<file path="config.mk">
export PLATFORM = asap7
export DESIGN_NAME = mem_req_ctrl_flat
export DESIGN_NICKNAME = d
export VERILOG_FILES = /design/src/rtl/proc_mem_pkg.sv /design/src/rtl/mem_req_ctrl_if.sv /design/src/rtl/mem_timeout_cnt.sv /design/src/rtl/mem_req_ctrl.sv /design/src/flat_wrapper.sv
export SDC_FILE = /design/constraint.sdc
export NUM_CORES = 1
export LEC_CHECK = 0
export CORE_ASPECT_RATIO = 1.4
export CORE_MARGIN = 1
export CORE_UTILIZATION = 40
export CORNER = WC
export DETAILED_ROUTE_END_ITERATION = 10
export DONT_BUFFER_PORTS = 1
export GPL_ROUTABILITY_DRIVEN = 0
export PLACE_DENSITY_LB_ADDON = 0.2
export REMOVE_ABC_BUFFERS = 1
export SLEW_MARGIN = 10
export SYNTH_ARGS = -nofsm -noshare
export SYNTH_HDL_FRONTEND = slang
export SYNTH_SLANG_ARGS = --single-unit
</file>
<file path="constraint.sdc">
# times in ps, capacitances in fF
create_clock -name clk -period 1040 [get_ports clk]
set_clock_uncertainty 15 [all_clocks]
set_input_delay 52 -clock clk [delete_from_list [all_inputs] [get_ports clk]]
set_output_delay 52 -clock clk [all_outputs]
set_load 1 [all_outputs]
</file>
<file path="src/rtl/proc_mem_pkg.sv">
// Shared types for the memory request controller: FSM encoding,
// word width, timeout default and the request bundle.
package proc_mem_pkg;

   localparam int XLEN        = 32;
   localparam int TIMEOUT_DEF = 64;

   typedef logic [XLEN-1:0] word_t;

   typedef enum logic [1:0] {
      S_IDLE = 2'd0,
      S_BUSY = 2'd1,
      S_RESP = 2'd2,
      S_ERR  = 2'd3
   } state_t;

   typedef struct packed {
      logic  dm;
      logic  we;
      word_t addr;
      word_t wdata;
   } req_t;

   function automatic logic misaligned(word_t a);
      return a[1:0] != 2'b00;
   endfunction

endpackage

</file>
<file path="src/rtl/mem_req_ctrl_if.sv">
// Memory-side bus between the request controller and the memory.
// Strobes, address and write data flow out; read data and ready flow in.
interface mem_req_ctrl_if;
   import proc_mem_pkg::*;

   word_t addr;
   word_t data_in;
   word_t data_out;
   logic  omem_wr;
   logic  omem_re;
   logic  mem_ready;

   modport master (
      output addr, data_in, omem_wr, omem_re,
      input  data_out, mem_ready
   );

   modport slave (
      input  addr, data_in, omem_wr, omem_re,
      output data_out, mem_ready
   );

endinterface

</file>
<file path="src/rtl/mem_timeout_cnt.sv">
// Counts BUSY cycles without mem_ready; expired flags the cycle
// whose increment would make the count reach TIMEOUT.
module mem_timeout_cnt #(
   parameter int TIMEOUT = 64
) (
   input  logic clk,
   input  logic rst,
   input  logic clr,
   input  logic en,
   output logic expired
);

   localparam int W = $clog2(TIMEOUT + 1);

   logic [W-1:0] cnt;

   always_ff @(posedge clk) begin
      if (!rst) begin
         cnt <= '0;
      end else if (clr) begin
         cnt <= '0;
      end else if (en && cnt != W'(TIMEOUT)) begin
         cnt <= cnt + W'(1);
      end
   end

   assign expired = en && (cnt == W'(TIMEOUT - 1));

endmodule

</file>
<file path="src/rtl/mem_req_ctrl.sv">
// Arbitrates fetch and data requests onto a single memory port,
// one transaction at a time, with a sticky timeout error.
module mem_req_ctrl
   import proc_mem_pkg::*;
#(
   parameter int TIMEOUT = TIMEOUT_DEF
) (
   input  logic           clk,
   input  logic           rst,
   input  logic           if_req,
   input  word_t          if_addr,
   output logic           if_valid,
   output word_t          if_rdata,
   input  logic           dm_req,
   input  logic           dm_we,
   input  word_t          dm_addr,
   input  word_t          dm_wdata,
   output logic           dm_valid,
   output word_t          dm_rdata,
   output logic           dm_misalign,
   output logic           stall,
   output logic           err,
   mem_req_ctrl_if.master mem
);

   state_t state;
   state_t state_n;
   req_t   req;
   logic   acc;
   logic   mis;
   logic   cnt_en;
   logic   expired;
   logic   owner_dm;
   logic   owner_we;

   mem_timeout_cnt #(
      .TIMEOUT (TIMEOUT)
   ) u_cnt (
      .clk     (clk),
      .rst     (rst),
      .clr     (acc),
      .en      (cnt_en),
      .expired (expired)
   );

   always_comb begin
      state_n = state;
      acc     = 1'b0;
      mis     = 1'b0;
      cnt_en  = 1'b0;
      req     = '{dm: 1'b0, we: 1'b0, addr: if_addr, wdata: '0};
      unique case (state)
         S_IDLE: begin
            // dm_valid high here means the misalign pulse of the
            // request still on the port; it must not be re-accepted
            if (dm_req && !dm_valid) begin
               if (misaligned(dm_addr)) begin
                  mis = 1'b1;
               end else begin
                  acc     = 1'b1;
                  req     = '{dm: 1'b1, we: dm_we,
                              addr: dm_addr, wdata: dm_wdata};
                  state_n = S_BUSY;
               end
            end else if (if_req) begin
               acc     = 1'b1;
               state_n = S_BUSY;
            end
         end
         S_BUSY: begin
            cnt_en = !mem.mem_ready;
            if (mem.mem_ready)
               state_n = S_RESP;
            else if (expired)
               state_n = S_ERR;
         end
         S_RESP:  state_n = S_IDLE;
         S_ERR:   state_n = S_ERR;
         default: state_n = S_IDLE;
      endcase
   end

   always_ff @(posedge clk) begin
      if (!rst) begin
         state       <= S_IDLE;
         mem.addr    <= '0;
         mem.data_in <= '0;
         mem.omem_wr <= 1'b0;
         mem.omem_re <= 1'b0;
         if_valid    <= 1'b0;
         dm_valid    <= 1'b0;
         dm_misalign <= 1'b0;
         if_rdata    <= '0;
         dm_rdata    <= '0;
         err         <= 1'b0;
         owner_dm    <= 1'b0;
         owner_we    <= 1'b0;
      end else begin
         state       <= state_n;
         if_valid    <= 1'b0;
         dm_valid    <= 1'b0;
         dm_misalign <= 1'b0;
         if (mis) begin
            dm_valid    <= 1'b1;
            dm_misalign <= 1'b1;
         end
         if (acc) begin
            owner_dm    <= req.dm;
            owner_we    <= req.we;
            mem.addr    <= req.addr;
            mem.data_in <= req.wdata;
            mem.omem_wr <= req.we;
            mem.omem_re <= !req.we;
         end
         if (state == S_BUSY && mem.mem_ready) begin
            mem.omem_wr <= 1'b0;
            mem.omem_re <= 1'b0;
            if (owner_dm) begin
               dm_valid <= 1'b1;
               if (!owner_we)
                  dm_rdata <= mem.data_out;
            end else begin
               if_valid <= 1'b1;
               if_rdata <= mem.data_out;
            end
         end
         if (state_n == S_ERR) begin
            mem.omem_wr <= 1'b0;
            mem.omem_re <= 1'b0;
            err         <= 1'b1;
         end
      end
   end

   assign stall = (if_req & ~if_valid) | (dm_req & ~dm_valid);

endmodule
</file>
<file path="src/flat_wrapper.sv">
// flat-port wrapper written by rule: the top's interface ports become plain ports
module mem_req_ctrl_flat import proc_mem_pkg::*;
#(
   parameter int TIMEOUT = TIMEOUT_DEF
)
  (clk, rst, if_req, if_addr, if_valid, if_rdata, dm_req, dm_we, dm_addr, dm_wdata, dm_valid, dm_rdata, dm_misalign, stall, err, mem_addr, mem_data_in, mem_omem_wr, mem_omem_re, mem_data_out, mem_mem_ready);
  mem_req_ctrl_if mem_i ();
  input  logic clk;
  input  logic rst;
  input  logic if_req;
  input  word_t if_addr;
  output logic if_valid;
  output word_t if_rdata;
  input  logic dm_req;
  input  logic dm_we;
  input  word_t dm_addr;
  input  word_t dm_wdata;
  output logic dm_valid;
  output word_t dm_rdata;
  output logic dm_misalign;
  output logic stall;
  output logic err;
  output wire logic [$bits(mem_i.addr)-1:0] mem_addr;
  output wire logic [$bits(mem_i.data_in)-1:0] mem_data_in;
  output wire logic [$bits(mem_i.omem_wr)-1:0] mem_omem_wr;
  output wire logic [$bits(mem_i.omem_re)-1:0] mem_omem_re;
  input wire logic [$bits(mem_i.data_out)-1:0] mem_data_out;
  input wire logic [$bits(mem_i.mem_ready)-1:0] mem_mem_ready;
  assign mem_addr = mem_i.addr;
  assign mem_data_in = mem_i.data_in;
  assign mem_omem_wr = mem_i.omem_wr;
  assign mem_omem_re = mem_i.omem_re;
  assign mem_i.data_out = mem_data_out;
  assign mem_i.mem_ready = mem_mem_ready;
  mem_req_ctrl #(.TIMEOUT(TIMEOUT)) u_core (.clk(clk), .rst(rst), .if_req(if_req), .if_addr(if_addr), .if_valid(if_valid), .if_rdata(if_rdata), .dm_req(dm_req), .dm_we(dm_we), .dm_addr(dm_addr), .dm_wdata(dm_wdata), .dm_valid(dm_valid), .dm_rdata(dm_rdata), .dm_misalign(dm_misalign), .stall(stall), .err(err), .mem(mem_i));
endmodule
</file>
Word-level counts from Yosys, hierarchy flattened

Index checks and enable logic that the tools add are counted.
Widths: inputs -> output; s select.

Bits of input ports: 134
Word-level logic and storage cells: 64
Output and inout bits: 135
Register bits after elaboration: 145

Equality and inequality tests: 6
Reductions and logical operators: 14
Add/sub/neg operators: 1
Bitwise logic cells: 8
Mux-type cells: 21

Operator list:

| cell                | count |
|---|---|
| $mux 66             | 3 |
| $mux 1              | 12 |
| $mux 2              | 5 |
| $pmux 2 s4          | 1 |
| $add 7x1->7 const B | 1 |
| $eq 7x6->1 const B  | 1 |
| $ne 7x7->1 const B  | 1 |
| $eq 2x2->1 const B  | 3 |
| $not 1->1           | 5 |
| $logic_and 1x1->1   | 4 |
| $reduce_and 2->1    | 2 |
| $logic_not 1->1     | 3 |
| $reduce_and 3->1    | 1 |
| $reduce_or 3->1     | 1 |
| $and 1x1->1         | 2 |
| $eq 2x1->1 const B  | 1 |
| $logic_not 2->1     | 1 |
| $reduce_bool 2->1   | 1 |
| $reduce_or 2->1     | 1 |
| $or 1x1->1          | 1 |

Longest topological paths before layout

Gate-level depths: netlist of the first run.

Word-level depth: 8
Depth in mapped cells: 7
Gate-level depth less buffers: 4

Hierarchy

Synthesis of the first run repeated with hierarchy kept, for this count alone.

Cell total of the unflattened synthesis: 831
Area, all modules: 104.480 sq um

Modules (own cells, without submodules):

| module          | seq. area each (sq um) | cells an instance | instances | area each (sq um) |
|---|---|---|---|---|
| mem_req_ctrl    | 40.241                 | 783               | 1         | 98.269 |
| mem_timeout_cnt | 2.041                  | 48                | 1         | 6.211 |

Least setup slack after synthesis of the first run

No wires, ideal clock.

Path type: reg-to-reg
From: register u_core.state[1]
To: register u_core.dm_rdata[10]
Arrival: 368.5 ps
Required time: 997.7 ps
Period minus slack after synthesis: 410.8 ps
Cell stages (with the launch flop): 8
Setup slack: 629.2 ps
Library setup time: 27.3 ps
Cell sequence: DFFHQNx1 INVx1 OR5x1 BUFx6f BUFx4f NAND2x1 OA211x2 BUFx3

Cells in the longest elaborated chain, start to end: 3

Ends and longest elaborated chain:

| element                           | line                | text |
|---|---|---|
| start: declaration                | mem_req_ctrl.sv:26  | `state_t state;` |
| start signal: assignment          | mem_req_ctrl.sv:99  | `state <= state_n;` |
| $eq 2x1->1                        | mem_req_ctrl.sv:115 | `if (state == S_BUSY && mem.mem_ready) begin` |
| $logic_and 1x1->1                 | mem_req_ctrl.sv:115 |  |
| $reduce_and 3->1 (no source line) | -                   |  |
| end signal: assignment            | mem_req_ctrl.sv:121 | `dm_rdata <= mem.data_out;` |
| end: declaration                  | mem_req_ctrl.sv:19  | `output word_t dm_rdata,` |

No other way between the ends.
A chain may end at the register's enable or synchronous reset.

Worst setup path in the final report of the first run

From: register u_core.state[0]
To: register, netlist name u_core.mem.addr[31]

Cells in the longest elaborated chain, start to end: 2
Elaborated cells between the ends (all ways): 3

Ends and longest elaborated chain:

| element                                  | line               | text |
|---|---|---|
| $logic_not 2->1 (*)                      | mem_req_ctrl.sv:52 | `unique case (state)` |
| $mux 66 / $mux 1 (equally long branches) | mem_req_ctrl.sv:52 |  |

Mark *: on every way between the ends. The rest lies on a longest branch, timed or not.

==> results of run 1 <==
==> final cells by class <==
cell class	instances	area, um^2	share of cell area, %
clock buffer	27	5.759	4.895
clock inverter	4	0.2916	0.2478
inverter	143	6.255	5.316
multi-input combinational	309	33.48	28.45
sequential	145	42.28	35.94
tap	136	3.966	3.370
timing repair buffer	349	25.63	21.78
==> placed cells by master (no fill, tap or decap) <==
cell / Yosys / routed
BUFx5: 0 / 2
INVx3: 0 / 4
AND4x1: 3 / 3
AND3x1: 36 / 36
BUFx4f: 3 / 1
AND2x2: 7 / 7
AND4x2: 1 / 1
AO21x1: 2 / 2
AO32x1: 33 / 33
BUFx8: 0 / 1
AO221x1: 30 / 30
BUFx24: 0 / 3
AO22x1: 2 / 2
OAI22x1: 3 / 3
OR2x2: 2 / 2
BUFx10: 0 / 20
NAND2x1: 70 / 70
AO22x2: 1 / 1
BUFx4: 0 / 1
INVx1: 143 / 143
NOR2x1: 3 / 3
OR5x1: 3 / 3
BUFx2: 94 / 348
DFFHQNx1: 145 / 145
NOR2x2: 1 / 1
OR4x1: 5 / 5
XOR2x2: 2 / 2
OA211x2: 97 / 97
AOI21x1: 3 / 3
OR3x1: 3 / 3
OAI21x1: 2 / 2
==> sequential cells by signal, indices dropped and copies added (netlist names) <==
| register | count |
|---|---|
| u_core.dm_rdata | 32 |
| u_core.if_rdata | 32 |
| u_core.mem.addr | 32 |
| u_core.mem.data_in | 32 |
| u_core.u_cnt.cnt | 7 |
| u_core.state | 2 |
| u_core.dm_misalign | 1 |
| u_core.dm_valid | 1 |
| u_core.err | 1 |
| u_core.if_valid | 1 |
| u_core.mem.omem_re | 1 |
| u_core.mem.omem_wr | 1 |
| u_core.owner_dm | 1 |
| u_core.owner_we | 1 |
==> worst max-delay path: cells and delay by family, from the launching register on <==
kind	cells	cell delay, ps
compound gates	2	112
buf+inv	3	221
flops	1	133
simple gates	2	163
==> kinds of logic after synthesis <==
kind of cell	count (synthesis)
xor+xnor	2
compound gates	173
simple gates	134
flops	145
buf+inv	329
==> through the flow <==
stage	cell area (um^2)	worst slack (ps)
floorplan	82.01	402.9
global placement	86.58	435.4
detailed placement	86.58	421.6
CTS	104.1	384.2
global route	117.7	355.4
finish	117.7	374.0
==> final timing paths <==
check	from	endpoint	slack [ps]	depth (start not counted)
worst max-delay path	u_core.state[0]	u_core.mem.addr[31]	374	7
worst max register to register	u_core.state[0]	u_core.mem.addr[31]	374	7
worst min register to register	u_core.u_cnt.cnt[6]	u_core.u_cnt.cnt[6]	92	2
worst min-delay path	dm_addr[18]	u_core.mem.addr[18]	-8	3
==> report_power, final <==
part | switching, uW | internal [uW] | leakage [uW]
Sequential | 2.94 | 139 | 0.376
Combinational | 20.8 | 24.9 | 1.05
Clock | 49.6 | 92.0 | 0.124
Total | 73.3 | 256 | 1.55
==> layer usage <==
layer / part of all wire, % / vias up / global-route usage, % / wire [um]
M7: 0 / - / 0 / 0
M6: 0 / 0 / 0 / 0
M5: 6.5 / 0 / 4.078 / 149
M4: 14 / 157 / 4.690 / 315
M3: 47 / 639 / 15.22 / 1072
M2: 33 / 3832 / 16.00 / 748
M1: - / 2862 / - / -
==> results.yml, run 1 <==
outcome:
  outcome: "finished, violations left"
  violations: "hold timing"
clock_tree:
  clk_pin_slew_worst_paths_ps: 23
  cts_made_buffers: 17
  cts_root_buf: "BUFx4"
  hold_buffers: 156
  cts_tree: "done"
  cts.sinks: 145
  clock_latency_ps: 123
  clk_path_buf_depth: 2
  cts_setup_buffers: 0
  h-tree-depth: 4
placement:
  hpwl_um: 1395
  dp.cells: 740
  portBuffers: 0
yosys:
  yosysMostFrequentCell: "DFFHQNx1"
  synth-xor-area-share_pct: 0.3291
  yosysSeqAreaShare_pct: 43.38
  ys_ff_latch: 145
  synth_comb_area_leader: "buffers and inverters"
  synth_compound_area_share_pct: 21.69
  yosys_warnings: 1
  ys_types: 27
  synth_area_um2: 97.47
  syn_area_per_cell_um2: 0.1245
  synth_common_cells: "145 x DFFHQNx1, 143 x INVx1, 97 x OA211x2"
  synthSimpleGateAreaFrac_pct: 12.33
  ys_dominant_reg_cell: "DFFHQNx1"
  yosys.area_share.adder_pct: 0
  synth_top_cell_area_share_pct: 43.38
  syn_inst: 783
  synthArstFlopShare_pct: 0
  netlist.top_cell.by_area: "DFFHQNx1"
  synth.area.top_cells: "DFFHQNx1 43%, OA211x2 12%, BUFx3 7.3%, BUFx2 7.0%, INVx1 6.4%"
worst_setup_path:
  crit_path_max_fanout: 32
  crit_top_cell: "BUFx2"
  crit_required_ps: 1139
  path_cells: "AND3x1 -> BUFx2 -> NAND2x1 -> BUFx2 -> AO221x1 -> OA211x2 -> BUFx2"
  cp-end-kind: "flip-flop"
  path_class: "reg -> reg"
  arrival_ps: 765
  cpPeakStageDelay_ps: 133
  setup.worst_path.start_class: "flip-flop"
  slowest_stage: "DFFHQNx1"
floorplanning:
  die_area_um2: 311.0
  core_um2: 240.9
  ioPinCount: 269
  rows: 68
  die_y_um: 20.47
  die_w_um: 15.19
  initial_core_util_pct: 40.46
timing:
  setup_tns_ps: 0
  finalCriticalPeriod_ps: 666.0
  slew_headroom_pct: 36.18
  final.period_utilization_pct: 64.04
  rsz0062_at_grt: "false"
  finalHoldViolCount: 26
  setup_violations: 0
  slew_violations: 0
  worst_pin_slew_ps: 204.2
  hold_slack_ps: -8.481
  fmax_mhz: 1502
global_routing:
  grt_use_total_pct: 8.089
  grt_pass1_vias: 6458
  grt_max_degree: 137
  grt_pass1_wl_um: 3213
  gr-total-overflow: 0
layout:
  fillers: 1111
  syn_to_final_growth_pct: 20.72
  finalNonFillerCells: 1113
  drive_gt1_share_pct: 50.26
  fin_util_pct: 48.84
  antennaDiodeCount: 0
  final_nets: 1099
power:
  finalPower_uw: 331.2
  vdd_ir_drop_max_uv: 1129
  power-per-cell-area_nw_per_um2: 2815
  leakage_uw: 1.547
drt:
  drt-initial-drc-count: 202
  wl_um: 2286
  vias_per_cell: 6.730
  routedWlPerCell_um: 2.054
  drc_errors: 0
  firstDrtPassIters: 5
  ant_nets: 0
  num_vias: 7490
job:
  drv_cap: 0
hold_path:
  min_path_type: "in -> reg"
Power figures use the tool's default switching activity.
==> run 2: changes to the inputs <==
==> constraint.sdc (replaced) <==
# times in ps, capacitances in fF
create_clock -name clk -period 655 [get_ports clk]
set_clock_uncertainty 15 [all_clocks]
set_input_delay 32.75 -clock clk [delete_from_list [all_inputs] [get_ports clk]]
set_output_delay 32.75 -clock clk [all_outputs]
set_load 1 [all_outputs]
==> results.yml, run 2 (synthesis results as in run 1) <==
outcome:
  outcome: "finished, violations left"
  violations: "hold timing"
drt:
  drt-initial-drc-count: 172
  num_vias: 7545
  vias_per_cell: 6.755
  drc_errors: 0
  routedWlPerCell_um: 2.057
  wl_um: 2298
  firstDrtPassIters: 5
  ant_nets: 0
floorplanning:
  die_w_um: 15.19
  die_area_um2: 311.0
  rows: 68
  initial_core_util_pct: 40.46
  die_y_um: 20.47
  ioPinCount: 269
  core_um2: 240.9
layout:
  stdcell_area_um2: 117.5
  final_nets: 1102
  syn_to_final_growth_pct: 20.58
  final_common_cell: "BUFx2"
  antennaDiodeCount: 0
  most-common-layout-cells: "348 x BUFx2, 145 x DFFHQNx1, 143 x INVx1"
  fin_util_pct: 48.78
  fillers: 1197
  drive_gt1_share_pct: 50.46
clock_tree:
  cts_setup_buffers: 0
  cts_tree: "done"
  h-tree-depth: 4
  clk_path_buf_depth: 2
  cts.sinks: 145
  cts_made_buffers: 17
  clk_pin_slew_worst_paths_ps: 26
  clock_latency_ps: 123
  cts_root_buf: "BUFx4"
timing:
  slew_headroom_pct: 27.76
  rsz0062_at_grt: "false"
  final.period_utilization_pct: 84.56
  setup_tns_ps: 0
  fmax_mhz: 1806
  slew_violations: 0
  hold_slack_ps: -44.34
  setup_violations: 0
  finalCriticalPeriod_ps: 553.8
  worst_pin_slew_ps: 231.2
  finalHoldViolCount: 54
global_routing:
  gr-total-overflow: 0
  grt_pass1_vias: 6525
  grt_pass1_wl_um: 3249
  grt_max_degree: 137
  grt_use_total_pct: 8.178
worst_setup_path:
  crit_required_ps: 755
  cp-end-kind: "flip-flop"
  arrival_ps: 654
  setup.worst_path.start_class: "flip-flop"
  path_class: "reg -> reg"
  crit_path_max_fanout: 40
power:
  leakage_uw: 1.586
  vdd_ir_drop_max_uv: 2180
  power-per-cell-area_nw_per_um2: 4291
job:
  drv_cap: 0
placement:
  place_area_um2: 86.72
  portBuffers: 0
  hpwl_um: 1419
hold_path:
  min_path_type: "in -> reg"
run 2: cell count changes in the layout (fill, tap and decap cells not counted):
cell / delta
INVx3: +2
INVx5: +5
CKINVDCx5p33: +1
BUFx4f: -1
BUFx10: -4
BUFx24: -1
BUFx6f: +1
INVx6: +1
run 2: area by class of cell:
type / instances / area [um^2] / share of cell area [%]
tap: 136 / 3.966 / 3.374
timing repair buffer: 352 / 25.92 / 22.06
clock inverter: 13 / 1.385 / 1.179
clock buffer: 19 / 4.243 / 3.610
inverter: 143 / 6.255 / 5.322
sequential: 145 / 42.28 / 35.98
multi-input combinational: 309 / 33.48 / 28.48
run 2: final timing paths:
check / end / slack, ps / depth (start not counted) / from
worst max-delay path: u_core.mem.data_in[1] / 101 / 6 / u_core.state[0]
worst max register to register: u_core.mem.data_in[1] / 101 / 6 / u_core.state[0]
worst min-delay path: u_core.mem.data_in[27] / -44 / 3 / dm_wdata[27]
worst min register to register: u_core.u_cnt.cnt[6] / 87 / 2 / u_core.u_cnt.cnt[6]
run 2: through the flow:
stage                     power (uW)  hold WS [ps]  std cells  worst slack, ps
after floorplan                270.8         28.68        597            17.91
after global placement         276.1         33.89        741            175.0
after detailed placement       276.7         34.16        741            165.4
after CTS                      491.7        -87.35        929            132.1
after global routing           518.4        -53.53       1117            82.82
final                          504.3        -44.34       1117            101.2
run 2: per-layer routing:
| layer | part of all wire (%) | track usage (%) | routed length [um] | vias up |
|---|---|---|---|---|
| M1 | - | - | - | 2869 |
| M2 | 33 | 16.65 | 767 | 3884 |
| M3 | 47 | 15.18 | 1077 | 637 |
| M4 | 13 | 4.536 | 293 | 155 |
| M5 | 7.0 | 4.104 | 160 | 0 |
| M6 | 0 | 0 | 0 | 0 |
| M7 | 0 | 0 | 0 | - |
run 2: what timing repair did:
| action | CTS | global route |
|---|---|---|
| endpoints found under the setup margin | 0 | 0 |
| hold buffers | 156 | 188 |
| endpoints found under the hold margin | 145 | 127 |
run 2: power by group:
group          internal (uW)  switching (uW)  total, uW
combinational           39.4            33.0       73.5
clock                    116            88.0        205
sequential               221            4.75        226
run 2: worst max-delay path, cell delays in order, from the launching register on:
cell and delay, ps:
DFFHQNx1 134, AND4x2 103, AO22x2 73, NOR2x2 80, AO32x1 76, BUFx2 31
BUFx2 28
==> run 3: changes to the inputs <==
==> constraint.sdc (replaced) <==
# times in ps, capacitances in fF
create_clock -name clk -period 530 [get_ports clk]
set_clock_uncertainty 15 [all_clocks]
set_input_delay 26.5 -clock clk [delete_from_list [all_inputs] [get_ports clk]]
set_output_delay 26.5 -clock clk [all_outputs]
set_load 1 [all_outputs]
==> results.yml, run 3 (synthesis results as in run 1) <==
outcome:
  outcome: "finished, violations left"
  violations: "hold timing"
hold_path:
  hold_depth: 2
  hold_start: "dm_addr[10]"
  min_path_type: "in -> reg"
  whs_endpoint: "u_core.mem.addr[10]"
layout:
  final_nets: 1109
  final_common_cell: "BUFx2"
  multiInputGateArea_um2: 33.48
  syn_to_final_growth_pct: 21.44
  drive_gt1_share_pct: 50.81
  fin_util_pct: 49.13
  antennaDiodeCount: 0
  seqCellArea_um2: 42.28
  most-common-layout-cells: "351 x BUFx2, 145 x DFFHQNx1, 143 x INVx1"
  fillers: 1134
timing:
  hold_slack_ps: -62.21
  setup_violations: 0
  final.period_utilization_pct: 95.48
  finalHoldViolCount: 47
  finalCriticalPeriod_ps: 506.1
  slew_violations: 0
  fmax_mhz: 1976
  rsz0062_at_grt: "false"
  worst_pin_slew_ps: 217.1
  timing.final.ws_setup_ps: 23.94
  slew_headroom_pct: 32.14
  setup_tns_ps: 0
power:
  vdd_ir_drop_max_uv: 2357
  finalPower_uw: 627.9
  leakage_uw: 1.573
  power-per-cell-area_nw_per_um2: 5305
worst_setup_path:
  cp-end-kind: "flip-flop"
  timing.rr.end: "u_core.mem.data_in[23]"
  crit_path_max_fanout: 40
  cp-startpoint: "u_core.state[0]"
  path_class: "reg -> reg"
  timing.rr.start: "u_core.state[0]"
  arrival_ps: 606
  setup.worst_path.start_class: "flip-flop"
  crit_required_ps: 630
  r2r_slack_ps: 24
  rr_worst_depth: 5
clock_tree:
  h-tree-depth: 4
  cts_setup_buffers: 0
  clock_latency_ps: 122
  cts.sinks: 145
  cts_root_buf: "BUFx4"
  clk_path_buf_depth: 2
  clk_pin_slew_worst_paths_ps: 24
  cts_made_buffers: 17
  cts_tree: "done"
  hold_buffers: 156
floorplanning:
  die_area_um2: 311.0
  initial_core_util_pct: 40.46
  die_w_um: 15.19
  core_um2: 240.9
  die_y_um: 20.47
  ioPinCount: 269
  rows: 68
drt:
  drc_errors: 0
  wl_m3_um: 1049
  routedWlPerCell_um: 2.014
  ant_nets: 0
  drt-initial-drc-count: 228
  wl_um: 2264
  num_vias: 7439
  m2Wirelength_um: 757
  firstDrtPassIters: 4
  wl_m4_um: 290
  vias_per_cell: 6.618
placement:
  dp_slack_ps: 64.68
  portBuffers: 0
  hpwl_um: 1415
global_routing:
  gr-total-overflow: 0
  grt_pass1_wl_um: 3164
  grt_max_degree: 137
  grt_use_total_pct: 7.925
  grt_pass1_vias: 6442
job:
  drv_cap: 0
[run 3: final cells by class]
cell class	instances	area share, %
Clock inverter	7	0.7514
Timing Repair Buffer	359	22.48
Tap cell	136	3.351
Multi-Input combinational cell	309	28.28
Inverter	143	5.285
Sequential cell	145	35.72
Clock buffer	25	4.127
[run 3: worst max path at each step]
stage	endpoint	slack, ps	cells after the start
floorplan	u_core.dm_rdata[0]	-107	3
global placement	u_core.if_rdata[15]	68	5
detailed placement	u_core.if_rdata[30]	65	5
CTS	u_core.mem.addr[24]	40	5
global route	u_core.mem.data_in[23]	10	5
finish	u_core.mem.data_in[23]	24	5
[run 3: worst max-delay path, stage by stage (launching register included)]
cell and delay [ps]:
DFFHQNx1 110, AND4x2 99, AO22x2 75, NOR2x2 82, AO32x1 78, BUFx2 32
[run 3: through the flow]
step / area [um^2] / cells / hold slack (ps)
finish: 118.4 / 1124 / -62.21
global route: 118.4 / 1124 / -73.01
CTS: 104.5 / 934 / -92.51
detailed placement: 87.26 / 746 / 27.98
global placement: 87.26 / 746 / 27.68
floorplan: 82.01 / 597 / 22.43
[run 3: report_power, final]
group / internal [uW] / switching [uW]
sequential: 273 / 5.68
clock: 154 / 103
combinational: 49.1 / 40.9
total: 476 / 150
[run 3: routing by layer]
metal	track usage (%)	vias up	part of all wire [%]
M1	-	2883	-
M2	15.94	3793	33
M3	14.88	601	46
M4	4.357	162	13
M5	3.986	0	7.4
M6	0	0	0
M7	0	-	0
